## config.mk

```make
export PLATFORM = asap7
export DESIGN_NAME = alert_arbiter
export DESIGN_NICKNAME = d
export VERILOG_FILES = /design/src/rtl/alert_arbiter.sv
export SDC_FILE = /design/constraint.sdc
export NUM_CORES = 1
export LEC_CHECK = 0
export BUFFER_PORTS_ARGS = -buffer_cell BUFx2_ASAP7_75t_R
export CAP_MARGIN = 20
export CORE_MARGIN = 2
export CORE_UTILIZATION = 54
export CORNER = BC
export DETAILED_ROUTE_END_ITERATION = 8
export PLACE_DENSITY = 0.79
export SETUP_SLACK_MARGIN = 10.0
export SYNTH_ARGS = -nofsm -noshare
export SYNTH_HDL_FRONTEND = slang
export SYNTH_SLANG_ARGS = --single-unit
```

## constraint.sdc

```tcl
# times in ps, capacitances in fF
create_clock -name clk -period 185 [get_ports clk]
set_clock_uncertainty 15 [all_clocks]
set_input_delay 9.25 -clock clk [delete_from_list [all_inputs] [get_ports clk]]
set_output_delay 9.25 -clock clk [all_outputs]
set_load 10 [all_outputs]
```

## src/rtl/alert_arbiter.sv

```systemverilog
// alert_arbiter
//   Drives the single piezo buzzer for three alert sources: the alarm match,
//   timer expiry and the top-of-hour chime. It applies fixed priority
//   (alarm > timer > chime) with preemption, gives each source its own beep
//   pattern, silences automatically after a timeout, and provides alarm
//   snooze plus a sticky missed-alarm flag. clk is the 1 Hz tick, so one
//   cycle is one second.
//
// Ports
//   clk          in   1 Hz system clock, posedge
//   reset        in   asynchronous, active-high
//   enable       in   master alert enable
//   alarm_req    in   alarm comparator level (rising edge requests)
//   timer_req    in   timer expiry level (rising edge requests)
//   chime_req    in   one-cycle pulse at hour rollover
//   stop_btn     in   dismiss current alert / cancel snooze / clear missed
//   snooze_btn   in   snooze an active alarm
//   buzzer       out  registered buzzer drive
//   active_src   out  00 none, 01 alarm, 10 timer, 11 chime
//   snoozed      out  high while the snooze countdown runs
//   alarm_missed out  sticky: an alarm timed out unanswered
//
// state    | meaning
// ---------+------------------------------------------------------
// ST_IDLE  | silent; grants the highest-priority pending source
// ST_ALARM | alarm sounding, buzzer toggles every cycle
// ST_TIMER | timer alert, buzzer steady; alarm may preempt
// ST_CHIME | hourly chime, steady for CHIME_SEC cycles
module alert_arbiter #(
  parameter int TIMEOUT_SEC = 60,
  parameter int SNOOZE_SEC  = 300,
  parameter int CHIME_SEC   = 2
) (
  input  logic       clk,
  input  logic       reset,
  input  logic       enable,
  input  logic       alarm_req,
  input  logic       timer_req,
  input  logic       chime_req,
  input  logic       stop_btn,
  input  logic       snooze_btn,
  output logic       buzzer,
  output logic [1:0] active_src,
  output logic       snoozed,
  output logic       alarm_missed
);

  localparam int DUR_MAX = (TIMEOUT_SEC > CHIME_SEC) ? TIMEOUT_SEC : CHIME_SEC;
  localparam int DUR_W   = $clog2(DUR_MAX + 1);
  localparam int SNZ_W   = $clog2(SNOOZE_SEC + 1);

  localparam logic [DUR_W-1:0] DUR_TIMEOUT_LAST = DUR_W'(TIMEOUT_SEC - 1);
  localparam logic [DUR_W-1:0] DUR_CHIME_LAST   = DUR_W'(CHIME_SEC - 1);
  localparam logic [SNZ_W-1:0] SNZ_LOAD         = SNZ_W'(SNOOZE_SEC - 1);

  // Encoding doubles as the active_src code.
  typedef enum logic [1:0] {
    ST_IDLE  = 2'b00,
    ST_ALARM = 2'b01,
    ST_TIMER = 2'b10,
    ST_CHIME = 2'b11
  } state_t;

  state_t           state_q, state_d;
  logic             buzzer_q, buzzer_d;
  logic [DUR_W-1:0] dur_q, dur_d;
  logic [SNZ_W-1:0] snz_cnt_q, snz_cnt_d;
  logic             snoozed_q, snoozed_d;
  logic             missed_q, missed_d;
  logic             pend_alarm_q, pend_alarm_d;
  logic             pend_timer_q, pend_timer_d;
  logic             pend_chime_q, pend_chime_d;
  logic             alarm_prev_q, alarm_prev_d;
  logic             timer_prev_q, timer_prev_d;
  logic             snz_fire;

  always_ff @(posedge clk or posedge reset) begin
    if (reset) begin
      state_q      <= ST_IDLE;
      buzzer_q     <= 1'b0;
      dur_q        <= '0;
      snz_cnt_q    <= '0;
      snoozed_q    <= 1'b0;
      missed_q     <= 1'b0;
      pend_alarm_q <= 1'b0;
      pend_timer_q <= 1'b0;
      pend_chime_q <= 1'b0;
      alarm_prev_q <= 1'b0;
      timer_prev_q <= 1'b0;
    end else begin
      state_q      <= state_d;
      buzzer_q     <= buzzer_d;
      dur_q        <= dur_d;
      snz_cnt_q    <= snz_cnt_d;
      snoozed_q    <= snoozed_d;
      missed_q     <= missed_d;
      pend_alarm_q <= pend_alarm_d;
      pend_timer_q <= pend_timer_d;
      pend_chime_q <= pend_chime_d;
      alarm_prev_q <= alarm_prev_d;
      timer_prev_q <= timer_prev_d;
    end
  end

  always_comb begin
    state_d      = state_q;
    buzzer_d     = buzzer_q;
    dur_d        = dur_q;
    snz_cnt_d    = snz_cnt_q;
    snoozed_d    = snoozed_q;
    missed_d     = missed_q;
    pend_alarm_d = pend_alarm_q;
    pend_timer_d = pend_timer_q;
    pend_chime_d = pend_chime_q;
    alarm_prev_d = alarm_req;
    timer_prev_d = timer_req;
    snz_fire     = 1'b0;

    // Snooze countdown runs in every state; stop cancels it outright.
    if (snoozed_q) begin
      if (snz_cnt_q == '0) begin
        snoozed_d = 1'b0;
        snz_fire  = !stop_btn;
      end else begin
        snz_cnt_d = snz_cnt_q - SNZ_W'(1);
      end
    end
    if (stop_btn) snoozed_d = 1'b0;

    case (state_q)
      ST_IDLE: begin
        if (pend_alarm_q) begin
          state_d      = ST_ALARM;
          buzzer_d     = 1'b1;
          dur_d        = '0;
          pend_alarm_d = 1'b0;
        end else if (pend_timer_q) begin
          state_d      = ST_TIMER;
          buzzer_d     = 1'b1;
          dur_d        = '0;
          pend_timer_d = 1'b0;
        end else if (pend_chime_q) begin
          state_d      = ST_CHIME;
          buzzer_d     = 1'b1;
          dur_d        = '0;
          pend_chime_d = 1'b0;
        end
      end
      ST_ALARM: begin
        if (stop_btn) begin
          state_d      = ST_IDLE;
          buzzer_d     = 1'b0;
          dur_d        = '0;
          pend_alarm_d = 1'b0;
        end else if (snooze_btn) begin
          state_d   = ST_IDLE;
          buzzer_d  = 1'b0;
          dur_d     = '0;
          snoozed_d = 1'b1;
          snz_cnt_d = SNZ_LOAD;
        end else if (dur_q == DUR_TIMEOUT_LAST) begin
          state_d  = ST_IDLE;
          buzzer_d = 1'b0;
          dur_d    = '0;
          missed_d = 1'b1;
        end else begin
          dur_d    = dur_q + DUR_W'(1);
          buzzer_d = !buzzer_q;
        end
      end
      ST_TIMER: begin
        if (stop_btn) begin
          state_d      = ST_IDLE;
          buzzer_d     = 1'b0;
          dur_d        = '0;
          pend_timer_d = 1'b0;
        end else if (pend_alarm_q) begin
          // Preempted timer re-pends and restarts with a fresh count later.
          state_d      = ST_ALARM;
          buzzer_d     = 1'b1;
          dur_d        = '0;
          pend_alarm_d = 1'b0;
          pend_timer_d = 1'b1;
        end else if (dur_q == DUR_TIMEOUT_LAST) begin
          state_d  = ST_IDLE;
          buzzer_d = 1'b0;
          dur_d    = '0;
        end else begin
          dur_d    = dur_q + DUR_W'(1);
          buzzer_d = 1'b1;
        end
      end
      ST_CHIME: begin
        if (stop_btn) begin
          state_d      = ST_IDLE;
          buzzer_d     = 1'b0;
          dur_d        = '0;
          pend_chime_d = 1'b0;
        end else if (pend_alarm_q) begin
          // Preempted chime is dropped, not re-pended.
          state_d      = ST_ALARM;
          buzzer_d     = 1'b1;
          dur_d        = '0;
          pend_alarm_d = 1'b0;
          pend_chime_d = 1'b0;
        end else if (dur_q == DUR_CHIME_LAST) begin
          state_d  = ST_IDLE;
          buzzer_d = 1'b0;
          dur_d    = '0;
        end else begin
          dur_d    = dur_q + DUR_W'(1);
          buzzer_d = 1'b1;
        end
      end
      default: begin
        state_d  = ST_IDLE;
        buzzer_d = 1'b0;
        dur_d    = '0;
      end
    endcase

    // Captures are applied after the FSM clears so a new request on the
    // same edge as a dismissal survives.
    if (enable) begin
      if ((alarm_req && !alarm_prev_q) || snz_fire) pend_alarm_d = 1'b1;
      if (timer_req && !timer_prev_q) pend_timer_d = 1'b1;
      if (chime_req && (state_q == ST_IDLE || state_q == ST_CHIME)) pend_chime_d = 1'b1;
    end else begin
      state_d      = ST_IDLE;
      buzzer_d     = 1'b0;
      dur_d        = '0;
      pend_alarm_d = 1'b0;
      pend_timer_d = 1'b0;
      pend_chime_d = 1'b0;
      snoozed_d    = 1'b0;
      snz_cnt_d    = '0;
      missed_d     = missed_q;
    end

    if (stop_btn) missed_d = 1'b0;
  end

  assign buzzer       = buzzer_q;
  assign active_src   = state_q;
  assign snoozed      = snoozed_q;
  assign alarm_missed = missed_q;

endmodule

```

==> results of run 1 <==
-- through the flow --
step                hold WS [ps]  utilization (%)  instances  instance area, µm²
floorplan                  -15.7                -        176                23.1
global placement           -3.87             74.3        260                27.7
detailed placement         -3.81             74.3        260                27.7
CTS                       0.0987             81.2        287                30.2
global route               0.510             82.3        290                30.6
finish                      1.86             82.3        290                30.6
-- power by group through the flow --
stage | clock (µW) | combinational [µW] | sequential, µW
2_1_floorplan | 0 | 243 | 180
3_3_place_gp | 0 | 335 | 174
3_5_place_dp | 0 | 339 | 174
4_1_cts | 91.0 | 385 | 171
5_1_grt | 97.5 | 418 | 172
6_report | 90.2 | 406 | 171
-- repair_timing --
action / in CTS / in global routing
pin swaps: 5 / 3
hold buffers: 18 / 2
endpoints found under the setup margin: 23 / 23
resized for setup: 9 / 5
endpoints found under the hold margin: 25 / 2
setup buffers: 5 / 1
-- sequential cells by signal (all words and copies together), names as in the netlist --
signal / flops
buzzer: 1
dur_q: 6
pend_chime_q: 1
snz_cnt_q: 9
pend_timer_q: 1
snoozed: 1
timer_prev_q: 1
alarm_missed: 1
alarm_prev_q: 1
pend_alarm_q: 1
active_src: 2
-- Yosys cell counts --
cell / n / area [µm²]
AOI21x1_ASAP7_75t_R: 4 / 0.467
AO22x1_ASAP7_75t_R: 1 / 0.131
INVx4_ASAP7_75t_R: 1 / 0.0875
XNOR2x2_ASAP7_75t_R: 1 / 0.160
TIEHIx1_ASAP7_75t_R: 1 / 0.0437
INVx2_ASAP7_75t_R: 3 / 0.175
AO32x1_ASAP7_75t_R: 3 / 0.350
AND4x2_ASAP7_75t_R: 2 / 0.233
OA211x2_ASAP7_75t_R: 3 / 0.350
AND5x2_ASAP7_75t_R: 1 / 0.292
BUFx4f_ASAP7_75t_R: 1 / 0.117
NOR2x1_ASAP7_75t_R: 7 / 0.612
OR4x1_ASAP7_75t_R: 6 / 0.612
XOR2x1_ASAP7_75t_R: 1 / 0.175
AO21x1_ASAP7_75t_R: 10 / 0.875
AOI211x1_ASAP7_75t_R: 2 / 0.350
AND5x1_ASAP7_75t_R: 1 / 0.117
AND3x1_ASAP7_75t_R: 11 / 0.962
NAND2x1_ASAP7_75t_R: 7 / 0.612
AND2x2_ASAP7_75t_R: 7 / 0.612
OAI21x1_ASAP7_75t_R: 5 / 0.583
DFFASRHQNx1_ASAP7_75t_R: 25 / 9.48
AND4x1_ASAP7_75t_R: 8 / 0.816
OR3x1_ASAP7_75t_R: 5 / 0.437
XNOR2x1_ASAP7_75t_R: 1 / 0.175
INVx3_ASAP7_75t_R: 1 / 0.0729
INVx1_ASAP7_75t_R: 12 / 0.525
OR2x2_ASAP7_75t_R: 2 / 0.175
BUFx2_ASAP7_75t_R: 3 / 0.219
AND3x4_ASAP7_75t_R: 1 / 0.204
AO221x1_ASAP7_75t_R: 1 / 0.146
OR5x1_ASAP7_75t_R: 2 / 0.233
AO33x2_ASAP7_75t_R: 1 / 0.146
BUFx6f_ASAP7_75t_R: 2 / 0.292
OA21x2_ASAP7_75t_R: 10 / 1.02
-- worst min-delay path: cells and delay by family --
| family | cells | cell delay [ps] |
|---|---|---|
| buf+inv | 5 | 59 |
-- per-layer routing --
| metal | up-vias | GRT usage [%] | routed length (µm) |
|---|---|---|---|
| M7 | - | 0 | 0 |
| M6 | 0 | 0 | 0 |
| M5 | 0 | 1.86 | 18 |
| M4 | 14 | 1.14 | 43 |
| M3 | 119 | 12.7 | 272 |
| M2 | 1020 | 11.6 | 160 |
| M1 | 708 | - | - |
-- layout make-up --
| class | instances | area [µm²] |
|---|---|---|
| Clock buffer | 4 | 0.292 |
| Fill cell | 149 | 6.58 |
| Inverter | 17 | 0.904 |
| Multi-Input combinational cell | 103 | 11.1 |
| Sequential cell | 25 | 9.48 |
| Tap cell | 44 | 1.28 |
| Tie cell | 25 | 1.09 |
| Timing Repair Buffer | 72 | 6.44 |
-- path summary, 6_finish.rpt --
| path | end | slack [ps] | cells after the start |
|---|---|---|---|
| max | dur_q[2] | -13 | 6 |
| min | alarm_prev_q | 2 | 5 |
| max reg2reg | dur_q[2] | -13 | 6 |
| min reg2reg | alarm_missed | 32 | 2 |
| max in group asynchronous | dur_q[2] | 131 | 6 |
| min in group asynchronous | snoozed | 6 | 6 |
-- kinds of logic (layout without fill, tap and decap cells) --
kind of cell           after synthesis  in the layout  synth area share [%]
AO/OA/AOI/OAI                       40             40                  20.2
XOR/XNOR                             3              3                  2.33
AND/OR/NAND/NOR                     60             60                  27.1
buffers and inverters               23             93                  6.80
other                                1             25                 0.200
flip-flops                          25             25                  43.4
==> report_table.html, run 1 <==
<table>
<tr><th>Metric</th><th>Value</th></tr>
<tr><th colspan="2">Global routing</th></tr>
<tr><td>Via count of the first global-routing pass</td><td>1831</td></tr>
<tr><td>First-pass GRT wire length</td><td>824 µm</td></tr>
<tr><td>Overflow left after global routing</td><td>0</td></tr>
<tr><td>Pin count of the biggest net entering global routing</td><td>16</td></tr>
<tr><td>GRT Resource Usage Total</td><td>5.68%</td></tr>
<tr><th colspan="2">STA</th></tr>
<tr><td>RSZ-0062 raised after global routing</td><td>yes</td></tr>
<tr><td>Final critical-path share of the clock period</td><td>107%</td></tr>
<tr><td>Fin crit period</td><td>198 ps</td></tr>
<tr><td>Count of pins over their slew limit</td><td>0</td></tr>
<tr><td>Number of hold violations in the final report</td><td>0</td></tr>
<tr><td>Setup-failing EPs final</td><td>15</td></tr>
<tr><td>Worst setup margin</td><td>-13.0 ps</td></tr>
<tr><td>Worst slew margin relative to its limit</td><td>87.3%</td></tr>
<tr><td>Maximum clock frequency</td><td>5050 MHz</td></tr>
<tr><td>Worst Max-Slew Pin Slew</td><td>40.7 ps</td></tr>
<tr><td>Setup TNS</td><td>-112 ps</td></tr>
<tr><th colspan="2">Synth</th></tr>
<tr><td>Post-synthesis instance area</td><td>21.9 µm²</td></tr>
<tr><td>Number of unique standard cell types used by synthesis</td><td>35</td></tr>
<tr><td>Synthesis warning total</td><td>1</td></tr>
<tr><td>Flip-flop and latch count after synthesis</td><td>25</td></tr>
<tr><td>Cells after synthesis</td><td>152</td></tr>
<tr><td>Mean Syn Cell Area</td><td>0.144 µm²</td></tr>
<tr><td>Sequential area share after synthesis</td><td>43.4%</td></tr>
<tr><th colspan="2">Run status</th></tr>
<tr><td>Violations in the final reports</td><td>setup timing</td></tr>
<tr><td>Result of the run</td><td>finished, violations left</td></tr>
<tr><th colspan="2">Power and ir drop</th></tr>
<tr><td>Worst vdd rail ir drop</td><td>5.52 mV</td></tr>
<tr><td>Internal power consumption</td><td>393 µW</td></tr>
<tr><td>Clock share of power</td><td>13.5%</td></tr>
<tr><td>Leakage component of the power</td><td>0.0177 µW</td></tr>
<tr><td>Switching Power</td><td>275 µW</td></tr>
<tr><td>Portion of total power attributed to sequential cells</td><td>25.6%</td></tr>
<tr><td>Design Power</td><td>668 µW</td></tr>
<tr><td>Power per Cell Area</td><td>21800 nW/µm²</td></tr>
<tr><td>Switching fraction of total power</td><td>41.2%</td></tr>
<tr><td>Combinational cell fraction of total power</td><td>60.9%</td></tr>
<tr><th colspan="2">Clock network</th></tr>
<tr><td>Number of H-tree branching levels</td><td>1</td></tr>
<tr><td>Clk root buf</td><td>BUFx2_ASAP7_75t_R</td></tr>
<tr><td>CTS sink count</td><td>25</td></tr>
<tr><td>TritonCTS clock tree</td><td>done</td></tr>
<tr><td>Clock transition at the registers of the reported paths</td><td>31 ps</td></tr>
<tr><td>Clock insertion delay at the later pin of the skew report</td><td>38 ps</td></tr>
<tr><td>Max Buffers Root-to-Sink</td><td>2</td></tr>
<tr><td>Number of clock buffers inserted by TritonCTS</td><td>3</td></tr>
<tr><th colspan="2">Critical path</th></tr>
<tr><td>Startpoint Class</td><td>flop</td></tr>
<tr><td>Arrival time at the worst endpoint</td><td>207 ps</td></tr>
<tr><td>Reg-to-reg startpoint</td><td>active_src[1]</td></tr>
<tr><td>Cell type of the slowest stage on the worst timing path</td><td>DFFASRHQNx1_ASAP7_75t_R</td></tr>
<tr><td>List of cells traversed by the critical path</td><td>BUFx3 &gt; NAND2x1 &gt; OR5x1 &gt; OA21x2 &gt; OAI21x1 &gt; AND3x1</td></tr>
<tr><td>Critical path class</td><td>reg -&gt; reg</td></tr>
<tr><td>Crit end category</td><td>flop</td></tr>
<tr><td>Required time at the endpoint of the critical path</td><td>194 ps</td></tr>
<tr><td>Largest stage delay on the critical path</td><td>50 ps</td></tr>
<tr><td>Delay-heaviest family, CP</td><td>simple AND/OR/NAND/NOR gates</td></tr>
<tr><td>Worst Path Buf+Inv</td><td>1</td></tr>
<tr><td>Crit path from</td><td>active_src[1]</td></tr>
<tr><td>Crit-path max FO</td><td>10</td></tr>
<tr><th colspan="2">Routing</th></tr>
<tr><td>Final routed wire length divided by cell count</td><td>1.71 µm</td></tr>
<tr><td>Number of violations reported at the end of detailed-routing iteration 0</td><td>42</td></tr>
<tr><td>Overall via count from detail_route</td><td>1861</td></tr>
<tr><td>Detailed-route DRC error count</td><td>0</td></tr>
<tr><td>Via density</td><td>6.42</td></tr>
<tr><td>Final WL</td><td>495 µm</td></tr>
<tr><td>Antenna violation net count after detailed routing</td><td>0</td></tr>
<tr><td>Number of detailed-route iterations in the first pass</td><td>4</td></tr>
<tr><th colspan="2">Placed design</th></tr>
<tr><td>Number of input and output port buffers inserted</td><td>12</td></tr>
<tr><td>DP Worst Slack</td><td>-6.40 ps</td></tr>
<tr><td>Final Wtd Congestion</td><td>0.555</td></tr>
<tr><td>Half-perimeter wire length after placement</td><td>353 µm</td></tr>
<tr><th colspan="2">Die</th></tr>
<tr><td>Num rows</td><td>22</td></tr>
<tr><td>Placeable core area</td><td>37.2 µm²</td></tr>
<tr><td>Initial cell density of the core</td><td>58.7%</td></tr>
<tr><td>Die area</td><td>107 µm²</td></tr>
<tr><td>Die X</td><td>10.4 µm</td></tr>
<tr><td>Die boundary height</td><td>10.4 µm</td></tr>
<tr><td>I/O Pins</td><td>13</td></tr>
<tr><th colspan="2">Finish</th></tr>
<tr><td>Commonest cells after routing, fill and taps aside</td><td>BUFx2_ASAP7_75t_R, BUFx3_ASAP7_75t_R, DFFASRHQNx1_ASAP7_75t_R, TIEHIx1_ASAP7_75t_R, INVx1_ASAP7_75t_R</td></tr>
<tr><td>Number of inserted diodes</td><td>0</td></tr>
<tr><td>Share of cells above drive strength 1</td><td>45.1%</td></tr>
<tr><td>Area growth from synthesis to layout</td><td>40.2%</td></tr>
<tr><td>NumNets Final</td><td>255</td></tr>
<tr><th colspan="2">Min path</th></tr>
<tr><td>Hold crit path type</td><td>in -&gt; reg</td></tr>
<tr><td>Hold path startpoint</td><td>alarm_req</td></tr>
<tr><th colspan="2">Flow run</th></tr>
<tr><td>Maximum Capacitance Violations</td><td>0</td></tr>
</table>
Note: power is estimated with default switching activity, not from simulation.
==> run 2, diff against run 1 <==
--- a/config.mk
+++ b/config.mk
@@ -10,8 +10,9 @@
 export CORE_MARGIN = 2
 export CORE_UTILIZATION = 54
 export CORNER = BC
+export CTS_CLUSTER_DIAMETER = 30
 export DETAILED_ROUTE_END_ITERATION = 8
-export PLACE_DENSITY = 0.79
+export PLACE_DENSITY = 0.8
 export SETUP_SLACK_MARGIN = 10.0
 export SYNTH_ARGS = -nofsm -noshare
 export SYNTH_HDL_FRONTEND = slang
==> run 2 against run 1 <==
Net effect:
- the run still ends with setup timing unresolved
- routed wire length is 1.6% lower
- sequential share of layout area is 0.18 points lower
- total power is 1.2% lower
- critical path depth stayed put
- register-to-register slack better by 6 ps
- setup slack better by 6.1 ps
- first-iteration DRC count is 2.4% higher
- count of clock-buffer cells in the layout stayed put
- final area is 0.57% higher
- sequential cell count stayed put
- final cell count is 0.34% lower
- hold slack better by 0.29 ps
==> report_table.html, run 2 (synthesized netlist as in run 1, its figures left out) <==
<table>
<tr><th>Metric</th><th>Value</th></tr>
<tr><th colspan="2">Power and ir drop</th></tr>
<tr><td>Portion of total power attributed to sequential cells</td><td>26.1%</td></tr>
<tr><td>Clock share of power</td><td>13.7%</td></tr>
<tr><td>Combinational cell fraction of total power</td><td>60.1%</td></tr>
<tr><td>Switching Power</td><td>273 µW</td></tr>
<tr><td>Switching fraction of total power</td><td>41.4%</td></tr>
<tr><td>Internal power consumption</td><td>387 µW</td></tr>
<tr><td>Design Power</td><td>660 µW</td></tr>
<tr><td>Leakage component of the power</td><td>0.0182 µW</td></tr>
<tr><td>Worst vdd rail ir drop</td><td>6.46 mV</td></tr>
<tr><td>Power per Cell Area</td><td>21400 nW/µm²</td></tr>
<tr><th colspan="2">Critical path</th></tr>
<tr><td>Delay-heaviest family, CP</td><td>flip-flops</td></tr>
<tr><td>Largest stage delay on the critical path</td><td>52 ps</td></tr>
<tr><td>Required time at the endpoint of the critical path</td><td>194 ps</td></tr>
<tr><td>Worst Path Buf+Inv</td><td>2</td></tr>
<tr><td>Cell type of the slowest stage on the worst timing path</td><td>DFFASRHQNx1_ASAP7_75t_R</td></tr>
<tr><td>List of cells traversed by the critical path</td><td>BUFx6f &gt; INVx4 &gt; OR4x1 &gt; AO21x1 &gt; OAI21x1 &gt; AND3x1</td></tr>
<tr><td>Startpoint Class</td><td>flop</td></tr>
<tr><td>Reg-to-reg startpoint</td><td>active_src[1]</td></tr>
<tr><td>Crit-path max FO</td><td>6</td></tr>
<tr><td>Arrival time at the worst endpoint</td><td>201 ps</td></tr>
<tr><td>Crit path from</td><td>active_src[1]</td></tr>
<tr><td>Crit end category</td><td>flop</td></tr>
<tr><td>Critical path class</td><td>reg -&gt; reg</td></tr>
<tr><th colspan="2">Die</th></tr>
<tr><td>Die X</td><td>10.4 µm</td></tr>
<tr><td>Die area</td><td>107 µm²</td></tr>
<tr><td>Die boundary height</td><td>10.4 µm</td></tr>
<tr><td>Initial cell density of the core</td><td>58.7%</td></tr>
<tr><td>I/O Pins</td><td>13</td></tr>
<tr><td>Placeable core area</td><td>37.2 µm²</td></tr>
<tr><td>Num rows</td><td>22</td></tr>
<tr><th colspan="2">Global routing</th></tr>
<tr><td>GRT Resource Usage Total</td><td>5.63%</td></tr>
<tr><td>Via count of the first global-routing pass</td><td>1749</td></tr>
<tr><td>Pin count of the biggest net entering global routing</td><td>26</td></tr>
<tr><td>First-pass GRT wire length</td><td>801 µm</td></tr>
<tr><td>Overflow left after global routing</td><td>0</td></tr>
<tr><th colspan="2">Finish</th></tr>
<tr><td>Area growth from synthesis to layout</td><td>41.0%</td></tr>
<tr><td>Largest register by flop count</td><td>snz_cnt_q</td></tr>
<tr><td>Number of flip-flops in the largest register</td><td>9</td></tr>
<tr><td>Number of inserted diodes</td><td>0</td></tr>
<tr><td>NumNets Final</td><td>254</td></tr>
<tr><td>Share of cells above drive strength 1</td><td>46.1%</td></tr>
<tr><td>Commonest cells after routing, fill and taps aside</td><td>BUFx3_ASAP7_75t_R, BUFx2_ASAP7_75t_R, DFFASRHQNx1_ASAP7_75t_R, TIEHIx1_ASAP7_75t_R, INVx1_ASAP7_75t_R</td></tr>
<tr><td>Most common cell after layout, fill and taps aside</td><td>BUFx3_ASAP7_75t_R</td></tr>
<tr><th colspan="2">Routing</th></tr>
<tr><td>Overall via count from detail_route</td><td>1846</td></tr>
<tr><td>Antenna violation net count after detailed routing</td><td>0</td></tr>
<tr><td>Number of violations reported at the end of detailed-routing iteration 0</td><td>43</td></tr>
<tr><td>Detailed-route DRC error count</td><td>0</td></tr>
<tr><td>Number of detailed-route iterations in the first pass</td><td>3</td></tr>
<tr><td>Final WL</td><td>487 µm</td></tr>
<tr><td>Via density</td><td>6.39</td></tr>
<tr><td>Final routed wire length divided by cell count</td><td>1.69 µm</td></tr>
<tr><th colspan="2">Placed design</th></tr>
<tr><td>Number of input and output port buffers inserted</td><td>12</td></tr>
<tr><td>Half-perimeter wire length after placement</td><td>345 µm</td></tr>
<tr><td>Final Wtd Congestion</td><td>0.528</td></tr>
<tr><th colspan="2">Flow run</th></tr>
<tr><td>Maximum Capacitance Violations</td><td>0</td></tr>
<tr><th colspan="2">STA</th></tr>
<tr><td>Final critical-path share of the clock period</td><td>104%</td></tr>
<tr><td>Minimum hold slack</td><td>2.16 ps</td></tr>
<tr><td>Number of hold violations in the final report</td><td>0</td></tr>
<tr><td>Worst setup margin</td><td>-6.86 ps</td></tr>
<tr><td>Worst Max-Slew Pin Slew</td><td>62.5 ps</td></tr>
<tr><td>Maximum clock frequency</td><td>5210 MHz</td></tr>
<tr><td>Worst slew margin relative to its limit</td><td>80.5%</td></tr>
<tr><td>Fin crit period</td><td>192 ps</td></tr>
<tr><td>Count of pins over their slew limit</td><td>0</td></tr>
<tr><td>RSZ-0062 raised after global routing</td><td>yes</td></tr>
<tr><td>Setup-failing EPs final</td><td>8</td></tr>
<tr><th colspan="2">Clock network</th></tr>
<tr><td>Clock transition at the registers of the reported paths</td><td>31 ps</td></tr>
<tr><td>CTS sink count</td><td>25</td></tr>
<tr><td>Clk root buf</td><td>BUFx2_ASAP7_75t_R</td></tr>
<tr><td>Number of clock buffers inserted by TritonCTS</td><td>3</td></tr>
<tr><td>Max Buffers Root-to-Sink</td><td>2</td></tr>
<tr><td>Number of H-tree branching levels</td><td>1</td></tr>
<tr><td>TritonCTS clock tree</td><td>done</td></tr>
<tr><td>Clock insertion delay at the later pin of the skew report</td><td>38 ps</td></tr>
<tr><th colspan="2">Run status</th></tr>
<tr><td>Result of the run</td><td>finished, violations left</td></tr>
<tr><td>Violations in the final reports</td><td>setup timing</td></tr>
<tr><th colspan="2">Min path</th></tr>
<tr><td>Hold path startpoint</td><td>snooze_btn</td></tr>
<tr><td>Hold crit path type</td><td>in -&gt; reg</td></tr>
</table>
run 2: cell type report:
type / count / area, µm²
Inverter: 17 / 0.904
Sequential cell: 25 / 9.48
Tie cell: 25 / 1.09
Fill cell: 164 / 6.40
Timing Repair Buffer: 71 / 6.47
Clock buffer: 4 / 0.292
Multi-Input combinational cell: 103 / 11.3
Tap cell: 44 / 1.28
run 2: layer usage:
metal	wire (µm)	vias up	track usage [%]
M7	0	-	0
M6	0	0	0
M5	14	0	1.82
M4	41	13	1.18
M3	273	108	12.8
M2	157	1018	11.2
M1	-	707	-
run 2: worst paths after layout:
check                               endpoint  slack (ps)  depth (start not counted)
worst max-delay path                dur_q[3]          -7                          6
worst min-delay path            snz_cnt_q[8]           2                          4
worst max register to register      dur_q[3]          -7                          6
worst min register to register  alarm_missed          34                          2
max in group asynchronous       snz_cnt_q[4]         126                          6
min in group asynchronous       snz_cnt_q[0]           7                          6
run 2: worst min-delay path: stages:
cell and delay (ps):
BUFx2_ASAP7_75t_R 10, BUFx2_ASAP7_75t_R 16, AND2x4_ASAP7_75t_R 17, OA21x2_ASAP7_75t_R 17
run 2: power groups by stage:
| stage | sequential [µW] | clock (µW) | combinational [µW] |
|---|---|---|---|
| after floorplan | 180 | 0 | 243 |
| after global placement | 176 | 0 | 327 |
| after detailed placement | 176 | 0 | 330 |
| after CTS | 172 | 90.3 | 381 |
| after global routing | 173 | 97.3 | 408 |
| final | 172 | 90.4 | 397 |
run 2: metrics by stage:
step | util (%) | setup TNS, ps | cells | worst slack (ps) | cell area (µm²)
after floorplan | - | -56.2 | 176 | -20.3 | 23.1
after global placement | 73.2 | -3.27 | 255 | -1.46 | 27.2
final | 82.8 | -42.7 | 289 | -6.86 | 30.8
after global routing | 82.8 | -77.6 | 289 | -10.7 | 30.8
after detailed placement | 73.2 | -12.8 | 255 | -4.14 | 27.2
after CTS | 81.5 | -26.7 | 285 | -5.60 | 30.3
run 2: timing repair:
| item | CTS | global route |
|---|---|---|
| setup endpoints to repair | 20 | 22 |
| hold endpoints to repair | 44 | 0 |
| cloned | 0 | 0 |
| pin swaps | 17 | 11 |
| setup buffers | 8 | 4 |
| gates resized for setup | 17 | 4 |
| hold buffers | 18 | 0 |
